$ cat src/rtl/mp_ff_array_pkg.sv
// Shared types and helpers for the multi-port flip-flop array: sweep FSM states,
// write-mask sizing and the per-byte merge used by both commit and read forwarding.
package mp_ff_array_pkg;

  typedef enum logic {
    SWEEP = 1'b0,
    IDLE  = 1'b1
  } sweep_state_e;

  // Widest entry the byte-merge helper handles; modules pad narrower entries up to it.
  localparam int MERGE_MAX_W = 256;
  localparam int MERGE_MAX_B = MERGE_MAX_W / 8;

  function automatic int calc_mask_w(input int width);
    return (width + 7) / 8;
  endfunction

  function automatic logic [MERGE_MAX_W-1:0] byte_merge(
    input logic [MERGE_MAX_W-1:0] old_val,
    input logic [MERGE_MAX_W-1:0] new_val,
    input logic [MERGE_MAX_B-1:0] mask
  );
    logic [MERGE_MAX_W-1:0] res;
    res = old_val;
    for (int b = 0; b < MERGE_MAX_B; b++) begin
      if (mask[b]) res[b*8 +: 8] = new_val[b*8 +: 8];
    end
    return res;
  endfunction

endpackage

$ cat src/rtl/mp_ff_array_sweep.sv
// Clear-sweep controller: walks every entry once after reset or an accepted
// flash-clear, then reports ready until the next clear.
module mp_ff_array_sweep
  import mp_ff_array_pkg::*;
#(
  parameter int S_INDEX = 4
) (
  input  logic               clk,
  input  logic               rst_n,
  input  logic               clr,
  output logic               sweep_we,
  output logic [S_INDEX-1:0] sweep_addr,
  output logic               ready
);

  localparam logic [S_INDEX-1:0] LAST_PTR = '1;

  sweep_state_e       state_q, state_n;
  logic [S_INDEX-1:0] ptr_q, ptr_n;

  always_ff @(posedge clk) begin
    if (!rst_n) begin
      state_q <= SWEEP;
      ptr_q   <= '0;
    end else begin
      state_q <= state_n;
      ptr_q   <= ptr_n;
    end
  end

  // A clear request is only honoured from IDLE, so a sweep never restarts itself.
  always_comb begin
    state_n  = state_q;
    ptr_n    = ptr_q;
    sweep_we = 1'b0;
    ready    = 1'b0;
    case (state_q)
      SWEEP: begin
        sweep_we = 1'b1;
        if (ptr_q == LAST_PTR) begin
          state_n = IDLE;
          ptr_n   = '0;
        end else begin
          ptr_n = ptr_q + 1'b1;
        end
      end
      IDLE: begin
        ready = 1'b1;
        if (clr) begin
          state_n = SWEEP;
          ptr_n   = '0;
        end
      end
    endcase
  end

  assign sweep_addr = ptr_q;

endmodule

$ cat src/rtl/mp_ff_array.sv
// Multi-port flip-flop array with byte-masked writes and port-priority collision merge.
// Define MP_FF_ARRAY_BYPASS_EN to forward pending writes to reads in the same cycle.
module mp_ff_array
  import mp_ff_array_pkg::*;
#(
  parameter int S_INDEX = 4,
  parameter int WIDTH   = 8,
  parameter int NUM_RP  = 2,
  parameter int NUM_WP  = 2,
  parameter int MASK_W  = calc_mask_w(WIDTH)
) (
  input  logic                       clk0,
  input  logic                       rst0_n,
  input  logic [NUM_RP-1:0]          rcsb,
  input  logic [NUM_RP*S_INDEX-1:0]  raddr,
  output logic [NUM_RP*WIDTH-1:0]    rdata,
  input  logic [NUM_WP-1:0]          wcsb,
  input  logic [NUM_WP*S_INDEX-1:0]  waddr,
  input  logic [NUM_WP*WIDTH-1:0]    wdata,
  input  logic [NUM_WP*MASK_W-1:0]   wmask,
  input  logic                       clr,
  output logic                       ready
);

  localparam int NUM_SETS = 2 ** S_INDEX;

  logic               sweep_we;
  logic [S_INDEX-1:0] sweep_addr;
  logic               access_en;

  logic [S_INDEX-1:0] raddr_q [NUM_RP];
  logic [NUM_WP-1:0]  wvalid_q;
  logic [S_INDEX-1:0] waddr_q [NUM_WP];
  logic [WIDTH-1:0]   wdata_q [NUM_WP];
  logic [MASK_W-1:0]  wmask_q [NUM_WP];

  logic [WIDTH-1:0]   mem      [NUM_SETS];
  logic [WIDTH-1:0]   mem_next [NUM_SETS];

  function automatic logic [WIDTH-1:0] merge_entry(
    input logic [WIDTH-1:0]  old_val,
    input logic [WIDTH-1:0]  new_val,
    input logic [MASK_W-1:0] mask
  );
    logic [MERGE_MAX_W-1:0] old_w, new_w, res_w;
    logic [MERGE_MAX_B-1:0] mask_w;
    old_w  = '0;
    new_w  = '0;
    mask_w = '0;
    old_w[WIDTH-1:0]   = old_val;
    new_w[WIDTH-1:0]   = new_val;
    mask_w[MASK_W-1:0] = mask;
    res_w = byte_merge(old_w, new_w, mask_w);
    return res_w[WIDTH-1:0];
  endfunction

  mp_ff_array_sweep #(
    .S_INDEX (S_INDEX)
  ) u_sweep (
    .clk        (clk0),
    .rst_n      (rst0_n),
    .clr        (clr),
    .sweep_we   (sweep_we),
    .sweep_addr (sweep_addr),
    .ready      (ready)
  );

  // Accesses arriving with an accepted clear are dropped along with everything during a sweep.
  assign access_en = ready & ~clr;

  always_ff @(posedge clk0) begin
    if (!rst0_n) begin
      for (int i = 0; i < NUM_RP; i++) raddr_q[i] <= '0;
      for (int j = 0; j < NUM_WP; j++) waddr_q[j] <= '0;
      wvalid_q <= '0;
    end else begin
      for (int i = 0; i < NUM_RP; i++) begin
        if (access_en && !rcsb[i]) raddr_q[i] <= raddr[i*S_INDEX +: S_INDEX];
      end
      for (int j = 0; j < NUM_WP; j++) begin
        wvalid_q[j] <= access_en && !wcsb[j];
        if (access_en && !wcsb[j]) waddr_q[j] <= waddr[j*S_INDEX +: S_INDEX];
      end
    end
  end

  always_ff @(posedge clk0) begin
    for (int j = 0; j < NUM_WP; j++) begin
      if (access_en && !wcsb[j]) begin
        wdata_q[j] <= wdata[j*WIDTH +: WIDTH];
        wmask_q[j] <= wmask[j*MASK_W +: MASK_W];
      end
    end
  end

  // Ports are folded in ascending order so the highest-index port owns each contested byte.
  always_comb begin
    for (int e = 0; e < NUM_SETS; e++) begin
      mem_next[e] = mem[e];
      for (int j = 0; j < NUM_WP; j++) begin
        if (wvalid_q[j] && waddr_q[j] == S_INDEX'(e)) begin
          mem_next[e] = merge_entry(mem_next[e], wdata_q[j], wmask_q[j]);
        end
      end
      if (sweep_we && sweep_addr == S_INDEX'(e)) mem_next[e] = '0;
    end
  end

  always_ff @(posedge clk0) begin
    for (int e = 0; e < NUM_SETS; e++) mem[e] <= mem_next[e];
  end

  always_comb begin
    rdata = '0;
    for (int i = 0; i < NUM_RP; i++) begin
      if (ready) begin
`ifdef MP_FF_ARRAY_BYPASS_EN
        rdata[i*WIDTH +: WIDTH] = mem_next[raddr_q[i]];
`else
        rdata[i*WIDTH +: WIDTH] = mem[raddr_q[i]];
`endif
      end
    end
  end

endmodule

$ cat config.mk
export PLATFORM = ihp-sg13g2
export DESIGN_NAME = mp_ff_array
export DESIGN_NICKNAME = d
export VERILOG_FILES = /design/src/rtl/mp_ff_array_pkg.sv /design/src/rtl/mp_ff_array_sweep.sv /design/src/rtl/mp_ff_array.sv
export SDC_FILE = /design/constraint.sdc
export NUM_CORES = 1
export LEC_CHECK = 0
export BUFFER_PORTS_ARGS = -buffer_cell sg13g2_buf_2
export CORE_UTILIZATION = 45
export CTS_BUF_LIST = sg13g2_buf_8
export DETAILED_ROUTE_END_ITERATION = 12
export PLACE_DENSITY = 0.66
export SYNTH_ARGS = -nofsm -noshare
export SYNTH_HDL_FRONTEND = slang
export SYNTH_HIERARCHICAL = 1
export SYNTH_SLANG_ARGS = --single-unit
$ cat constraint.sdc
create_clock -name clk0 -period 1.4 [get_ports clk0]
set_input_delay 0.14 -clock clk0 [delete_from_list [all_inputs] [get_ports clk0]]
set_output_delay 0.14 -clock clk0 [all_outputs]
set_load 0.01 [all_outputs]
### After elaboration in Yosys (flattened, before gate mapping)

Memories as Yosys holds them, arrays and structs flattened.
Cells that the tools add are included.

* add/subtract/negate cells: 1
* equal/unequal tests: 46
* muxes and demuxes: 109
* bitwise logic cells: 7
* reductions and logical operators: 59

Operator list (number)
* 2-to-1 mux 8 bit: 82
* equality test 4 bit, second input constant: 24
* logical AND 1 bit: 52
* equality test 4 x 3 -> 1 bit, second input constant: 12
* equality test 4 x 2 -> 1 bit, second input constant: 6
* 2-to-1 mux 4 bit: 6
* 2-to-1 mux 1 bit: 19
* equality test 4 x 1 -> 1 bit, second input constant: 3
* zero test 4 bit: 3
* one-hot mux 4 bit (2 select lines): 1
* adder 4 x 1 -> 4 bit, second input constant: 1
* zero test 1 bit: 4
* bitwise OR 1 bit: 4
* inequality test 2 bit, second input constant: 1
* inverter 1 bit: 2
* one-hot mux 1 bit (2 select lines): 1
* bitwise AND 1 bit: 1

* register bits after elaboration: 7
* RAM bits: 162
* bits of input ports: 41
* output and inout port bits: 17
* logic and storage cells: 230
* memories kept: 5

Memory list
* mem: words 16, bits a word 8, read ports 18, clocked after Yosys merged registers in 0, wr ports 16, RTL line mp_ff_array.sv:37 `logic [WIDTH-1:0] mem [NUM_SETS];`
* wdata_q: words 2, bits a word 8, read ports 2, clocked after Yosys merged registers in 0, wr ports 2, RTL line mp_ff_array.sv:34 `logic [WIDTH-1:0] wdata_q [NUM_WP];`
* raddr_q: words 2, bits a word 4, read ports 2, clocked after Yosys merged registers in 0, wr ports 2, RTL line mp_ff_array.sv:31 `logic [S_INDEX-1:0] raddr_q [NUM_RP];`
* waddr_q: words 2, bits a word 4, read ports 2, clocked after Yosys merged registers in 0, wr ports 2, RTL line mp_ff_array.sv:33 `logic [S_INDEX-1:0] waddr_q [NUM_WP];`
* wmask_q: words 2, bits a word 1, read ports 2, clocked after Yosys merged registers in 0, wr ports 2, RTL line mp_ff_array.sv:35 `logic [MASK_W-1:0] wmask_q [NUM_WP];`

### Depth between registers and ports, before layout

Gate-level depths: netlist (run 1).

* depth in word-level cells: 7
* depth in mapped cells: 7
* mapped depth without buffers: 5

### Modules after synthesis

The synthesis (run 1) kept the hierarchy.

Modules (own cells, without submodules)
* mp_ff_array: times used 1, cells an instance 1116, area each 19508.2 µm², sequential area each 8034.2 µm²
* mp_ff_array_sweep: times used 1, cells an instance 28, area each 455.4 µm², sequential area each 244.9 µm²

### Least setup slack after synthesis (run 1)

No wires, ideal clock.

* path kind: register to register
* start: mem waddr_q[0][1]
* end: mem mem[1][7]
* setup time: 125 ps
* arrival: 1008 ps
* required time: 1275 ps
* setup slack: 267 ps
* stages on the path, launching flop included: 7
* path buffers: 1
* period minus slack after synthesis: 1133 ps
* cells stage by stage: dfrbpq_1 -> nand3b_1 -> buf_4 -> nor4_2 -> mux2_1 -> mux2_1 -> nor2b_2

RTL lines (RTL line)
* start, declared: mp_ff_array.sv:33
* end, declared: mp_ff_array.sv:37

==> impl_metrics.ini, run 1 <==
[status]
outcome = complete, but fails checks
violations = fanout limit, setup timing

[clocking]
cts_sinks = 169
cts_tree = done
clock_path_buffers = 3
h-tree-depth = 5
cts_made_buffers = 49
clk_latency_ns = 0.31
clockRootBuffer = buf_8
clk_pin_slew_ns = 0.03

[global_route]
overflow = 0
grt_max_degree = 17
grt_pass1_wl_um = 78900
grt_antenna_before_repair = 0
track_usage = 0.118
first_global_vias = 9829

[synthesis]
synth_top_area_frac = 0.415
synth-seq-area-share = 0.415
ys.warnings.count = 4
netlist_area_um2 = 20000
yosysTopAreaCell = dfrbpq_1
ys_top_cells_by_area = dfrbpq_1 41%, mux2_1 13%, mux4_1 9.7%
synth_area_per_cell_um2 = 17.5
ys.flop_type = dfrbpq_1
yosys_register_bits = 169
yosysUniqueCellTypes = 32
postSynthCellCount = 1144

[setup_path]
cp_slowest_stage_delay_ns = 0.19
worstReg2RegEnd = mem[13][7]
worst-path-buf-inv = 3
rrSetupSlack_ns = 0.08
critPathTopFamily = multiplexers
timing.rr.start = u_sweep/state_q
slowest_stage = dfrbpq_2
crit_chain = buf_16, buf_16, mux2_1, mux4_1, nand3_1, o21ai_1, buf_2
cpMostUsedCell = buf_16
reg2reg_depth = 7
arrival_ns = 1.36
worstSetupStartpointType = flop
cp.required_ns = 1.26
critPathKind = reg -> out
worstSetupEndpointType = output port
critPathMaxFanout = 8

[timing]
min_period_over_period = 1.07
hold_viol_final = 0
fanout_violations = 1
finalSetupTns_ns = -0.971
clock_skew_ns = 0.00966
slew_headroom = 0.847
min_period_ns = 1.50
worst_pin_slew_ns = 0.384
setup_slack_ns = -0.0954
rsz0062_at_grt = true
maxSlewViolCount = 0
finalSetupViolCount = 16
max_freq_mhz = 669

[routing]
num_vias = 10010
drtIter0Drc = 816
vias_per_cell = 6.57
wirelength_um = 54300
routedWlPerCell_um = 35.6
drc_errors = 0
dr.pass1.iters = 4
antenna_left = 0

[power_and_ir_drop]
p_per_area_nw_per_um2 = 451
leakagePower_nw = 1350
swShare = 0.163
power_frac_seq = 0.597
clkPwrFrac = 0.377
peakVddDrop_uv = 5340
comb_power_share = 0.026
switchingPower_mw = 1.80
power.internal_mw = 9.25

[die]
io_pins = 58
core_area_um2 = 43700
rows = 55
die_h_um = 246
start_util = 0.457
die_x_um = 246
n_tap_cell = 0
die_area_um2 = 60300

[final_layout]
antenna-diode-count = 0
drive_above_1_share = 0.162
fin_util = 0.560
syn_to_final_growth_pct = 22.6
nets = 1558

[worst_hold_path]
hp-start = wdata[15]
worstHoldPathType = in -> reg
hold_depth = 2
min_to = wdata_q[0][15]

[place]
io_buffers = 57
hpwlAfterDp_um = 42100
gp_congestion = 0.537

[job]
drv_cap = 0
==> cells in the final DEF, fill, tap and decap left out, types with 6 or more instances in the layout <==
cell type      netlist  final
nor2_1             215    209
tiehi                2    169
dfrbpq_1           169    161
mux2_1             139    139
nor3_1             135    129
buf_1               79    124
buf_2               29     97
nor2b_1             78     75
buf_8                5     73
a221oi_1            64     64
mux4_1              51     51
o21ai_1             24     24
and2_1              21     21
nand2b_1            16     16
inv_1                7     16
dlygate4sd3_1        0     16
nor3_2               9     15
nand2_1             15     14
nand3_1             13     13
nand2_2              9     10
a21oi_1             16      9
nor2_2               3      9
buf_4                8      8
dfrbpq_2             0      8
nand4_1              7      7
a21oi_2              0      7
buf_16               0      7
nor2b_2              3      6
nand3b_1             6      6
a22oi_1              6      6
==> through the flow <==
stage | cells | hold slack (ns) | area (um^2) | worst slack, ns | power, mW
after floorplan | 1311 | 0.196 | 21200 | 0.267 | 6.77
after global placement | 1423 | 0.284 | 22200 | 0.0573 | 6.89
after detailed placement | 1423 | 0.279 | 22200 | 0.0723 | 6.90
after CTS | 1509 | 0.00102 | 24200 | -0.124 | 11.0
after global routing | 1524 | 0.00122 | 24500 | -0.185 | 11.3
final | 1524 | 0.0275 | 24500 | -0.0954 | 11.1
==> logic make-up after synthesis <==
| group | Yosys count | share of synthesized area |
|---|---|---|
| AOI/OAI and AO/OA | 114 | 0.0705 |
| buffers and inverters | 128 | 0.0555 |
| DFF | 169 | 0.415 |
| muxes | 190 | 0.224 |
| other | 2 | 0.000727 |
| and+or+nand+nor | 541 | 0.235 |
==> per-layer routing <==
layer	GRT usage	share of wire	vias up	wire length, um
Metal1	-	-	4859	-
Metal2	0.283	0.48	4715	26000
Metal3	0.193	0.46	428	24900
Metal4	0.00453	0.062	8	3340
Metal5	0	0.0014	-	74
==> cells in the mapped netlist (2+ instances only) <==
master and instances:
a21o_1 4, a21oi_1 16, a221oi_1 64, a22oi_1 6, and2_1 21, and3_1 4
buf_1 79, buf_2 29, buf_4 8, buf_8 5, dfrbpq_1 169, inv_1 7
mux2_1 139, mux4_1 51, nand2_1 15, nand2_2 9, nand2b_1 16, nand2b_2 2
nand3_1 13, nand3b_1 6, nand4_1 7, nor2_1 215, nor2_2 3, nor2b_1 78
nor2b_2 3, nor3_1 135, nor3_2 9, nor4_2 3, o21ai_1 24, tiehi 2
==> repair_timing <==
action,CTS,global route
resized for setup,55,24
hold buffers,11,5
pin swaps,13,15
setup buffers,17,11
gates cloned,0,0
setup endpoints to repair,16,68
endpoints found under the hold margin,12,5
==> final cells by class <==
| type | count | area, um^2 |
|---|---|---|
| fillers | 2348 | 19200 |
| repair buffers | 276 | 3040 |
| flip-flops and latches | 169 | 8290 |
| clock inverters | 9 | 49.0 |
| tie cells | 169 | 1230 |
| clock buffers | 49 | 1160 |
| inverters | 7 | 38.1 |
| multi-input cells | 845 | 10700 |
==> power groups by stage <==
stage	combinational [mW]	clock (mW)	sequential, mW
finish	0.287	4.17	6.60
floorplan	0.133	0	6.63
global placement	0.240	0	6.65
CTS	0.260	4.15	6.60
detailed placement	0.241	0	6.66
global route	0.315	4.38	6.60
==> how the worst max path moves through the flow <==
stage / startpoint / end / slack [ns] / depth (start not counted)
after floorplan: waddr_q[0][1] / mem[1][7] / 0.27 / 6
after global placement: raddr_q[0][7] / rdata[9] / 0.06 / 6
after detailed placement: raddr_q[0][4] / rdata[10] / 0.07 / 7
after CTS: raddr_q[0][0] / rdata[2] / -0.12 / 7
after global routing: raddr_q[0][0] / rdata[2] / -0.18 / 7
final: raddr_q[0][0] / rdata[2] / -0.1 / 7
==> flip-flops by register name, indices dropped and copies added (netlist names) <==
name / flops
u_sweep/state_q: 1
waddr_q: 8
wvalid_q: 2
u_sweep/sweep_addr: 4
raddr_q: 8
wdata_q: 16
mem: 128
wmask_q: 2
Note: power is estimated with default switching activity, not from simulation.
==> run 2: changes to the inputs <==
--- a/config.mk
+++ b/config.mk
@@ -12,5 +12,4 @@
 export PLACE_DENSITY = 0.66
 export SYNTH_ARGS = -nofsm -noshare
 export SYNTH_HDL_FRONTEND = slang
-export SYNTH_HIERARCHICAL = 1
 export SYNTH_SLANG_ARGS = --single-unit
==> impl_metrics.ini, run 2 <==
[status]
outcome = complete, but fails checks
violations = fanout limit, setup timing

[routing]
routedWlPerCell_um = 34.6
wirelength_um = 51600
drc_errors = 0
num_vias = 9628
dr.pass1.iters = 5
drtIter0Drc = 796
wl_metal2_um = 24800
wl_metal4_um = 3270
antenna_left = 0
vias_per_cell = 6.46
dr_wl_metal3_um = 23600

[timing]
hold_slack_ns = 0.0266
setup_slack_ns = -0.118
max_freq_mhz = 659
finalSetupViolCount = 16
rsz0062_at_grt = true
maxSlewViolCount = 0
worst_pin_slew_ns = 0.388
min_period_ns = 1.52
slew_headroom = 0.845
min_period_over_period = 1.08
fanout_violations = 1
clock_skew_ns = 0.0166
hold_viol_final = 0

[die]
die_area_um2 = 60100
rows = 55
die_x_um = 245
core_area_um2 = 43600
io_pins = 58
start_util = 0.456
die_h_um = 245
n_tap_cell = 0

[power_and_ir_drop]
comb_power_share = 0.018
power_frac_seq = 0.601
leakagePower_nw = 1350
p_per_area_nw_per_um2 = 444
swShare = 0.155
peakVddDrop_uv = 4170
clkPwrFrac = 0.381
switchingPower_mw = 1.69
power.internal_mw = 9.20

[setup_path]
startpoint = raddr_q[0][2]
worstSetupStartpointType = flop
critPathKind = reg -> out
cp.required_ns = 1.26
arrival_ns = 1.38
crit_chain = buf_8, buf_1, mux4_1, mux2_1, nand2_1, o21ai_1, buf_2
worstSetupEndpointType = output port
critPathTopFamily = buffers and inverters
cp_slowest_stage_delay_ns = 0.28
critPathMaxFanout = 6
timing.rr.start = waddr_q[0][1]
slowest_stage = dfrbpq_2
worst-path-buf-inv = 3

[final_layout]
final_common_cell = nor2_1
layout_common_cells = 199 x nor2_1, 169 x tiehi, 163 x dfrbpq_1
stdcell_count = 1490
final_area_um2 = 24500
fin_util = 0.562
biggestRegsByFlops = mem: 128 flops, wdata_q: 16 flops
fillerInstances = 2292
nets = 1524
drive_above_1_share = 0.168
syn_to_final_growth_pct = 23.4
antenna-diode-count = 0
largest_reg_flops = 128
top_register = mem

[global_route]
grt_pass1_wl_um = 75100
grt_busiest_layer = Metal2
grt_max_degree = 17
first_global_vias = 9480
overflow = 0
use_metal2 = 0.264
metal4_usage = 0.00706
grt_use_metal3 = 0.183
track_usage = 0.111
grt_antenna_before_repair = 0

[clocking]
cts_made_buffers = 49
clock_path_buffers = 3
clk_pin_slew_ns = 0.03
clockRootBuffer = buf_8
cts_sinks = 169
cts_tree = done
h-tree-depth = 5
clk_latency_ns = 0.31

[synthesis]
synth-seq-area-share = 0.417
synth_area_per_cell_um2 = 18.0
synthMostInstantiatedCell = nor2_1
yosysTopAreaCell = dfrbpq_1
postSynthCellCount = 1106
ys.warnings.count = 1
yosysUniqueCellTypes = 32
netlist_area_um2 = 19900
synthTopCellsByCount = 204 x nor2_1, 169 x dfrbpq_1, 128 x nor3_1, 121 x mux2_1, 79 x nor2b_1
ys.flop_type = dfrbpq_1
yosys_register_bits = 169
synth_top_area_frac = 0.417
ys_top_cells_by_area = dfrbpq_1 42%, mux4_1 12%, mux2_1 11%

[place]
hpwlAfterDp_um = 40100
placed_cells = 1383
io_buffers = 57
gp_congestion = 0.503
place_ws_ns = 0.0475
placed_area_um2 = 22200

[job]
drv_cap = 0

[worst_hold_path]
hp-start = wdata[5]
worstHoldPathType = in -> reg
[run 2: timing repair]
action                                  CTS  global route
endpoints found under the setup margin   16            45
hold endpoints to repair                 10             7
hold buffers                             10             7
pin swaps                                10            14
gates resized for setup                  47            30
setup buffers                            22            10
[run 2: path summary, 6_finish.rpt]
| path | to | slack (ns) | depth (start not counted) |
|---|---|---|---|
| min reg2reg | wmask_q[0][1] | 0.33 | 1 |
| max | rdata[7] | -0.12 | 7 |
| max reg2reg | mem[2][5] | 0.08 | 8 |
| min | wdata_q[0][5] | 0.03 | 2 |
[run 2: logic make-up (layout without fill, tap and decap cells)]
kind of cell           Yosys count  after routing  synth area share
AND/OR/NAND/NOR                520            520             0.226
flip-flops                     169            169             0.417
other                            1            169          0.000365
buffers and inverters          124            340            0.0582
multiplexers                   185            185             0.232
AO/OA/AOI/OAI                  107            107            0.0667
[run 2: per-stage QoR]
step                      setup TNS (ns)  power, mW
after detailed placement               0       6.76
after global placement                 0       6.76
after global routing               -2.49       11.1
after CTS                          -1.58       10.9
after floorplan                        0       6.69
final                              -1.33       10.9
[run 2: power groups by stage]
stage	Combinational (mW)	Clock [mW]	Sequential, mW
after floorplan	0.0854	0	6.60
after global placement	0.154	0	6.61
after detailed placement	0.154	0	6.61
after CTS	0.172	4.15	6.55
after global routing	0.214	4.36	6.55
final	0.194	4.15	6.55
[run 2: metal layers]
| layer | share of wire | vias up |
|---|---|---|
| Metal1 | - | 4758 |
| Metal2 | 0.48 | 4511 |
| Metal3 | 0.46 | 357 |
| Metal4 | 0.063 | 2 |
| Metal5 | 0.000039 | - |
[run 2: worst register-to-register path: stages, from the launching register on]
cell      delay [ns]
dfrbpq_1        0.26
nand3_1         0.13
buf_4           0.11
nor4_2          0.11
buf_2           0.16
buf_1           0.18
nor2b_1         0.07
a221oi_1        0.10
nor3_1          0.07
[run 2: layout make-up]
| class | count | area, um^2 | share of cell area |
|---|---|---|---|
| Clock inverter | 9 | 49.0 | 0.00200 |
| Inverter | 4 | 21.8 | 0.000888 |
| Tie cell | 169 | 1230 | 0.0500 |
| Timing Repair Buffer | 278 | 3250 | 0.133 |
| Sequential cell | 169 | 8290 | 0.338 |
| Clock buffer | 49 | 1160 | 0.0471 |
| Multi-Input combinational cell | 812 | 10500 | 0.429 |
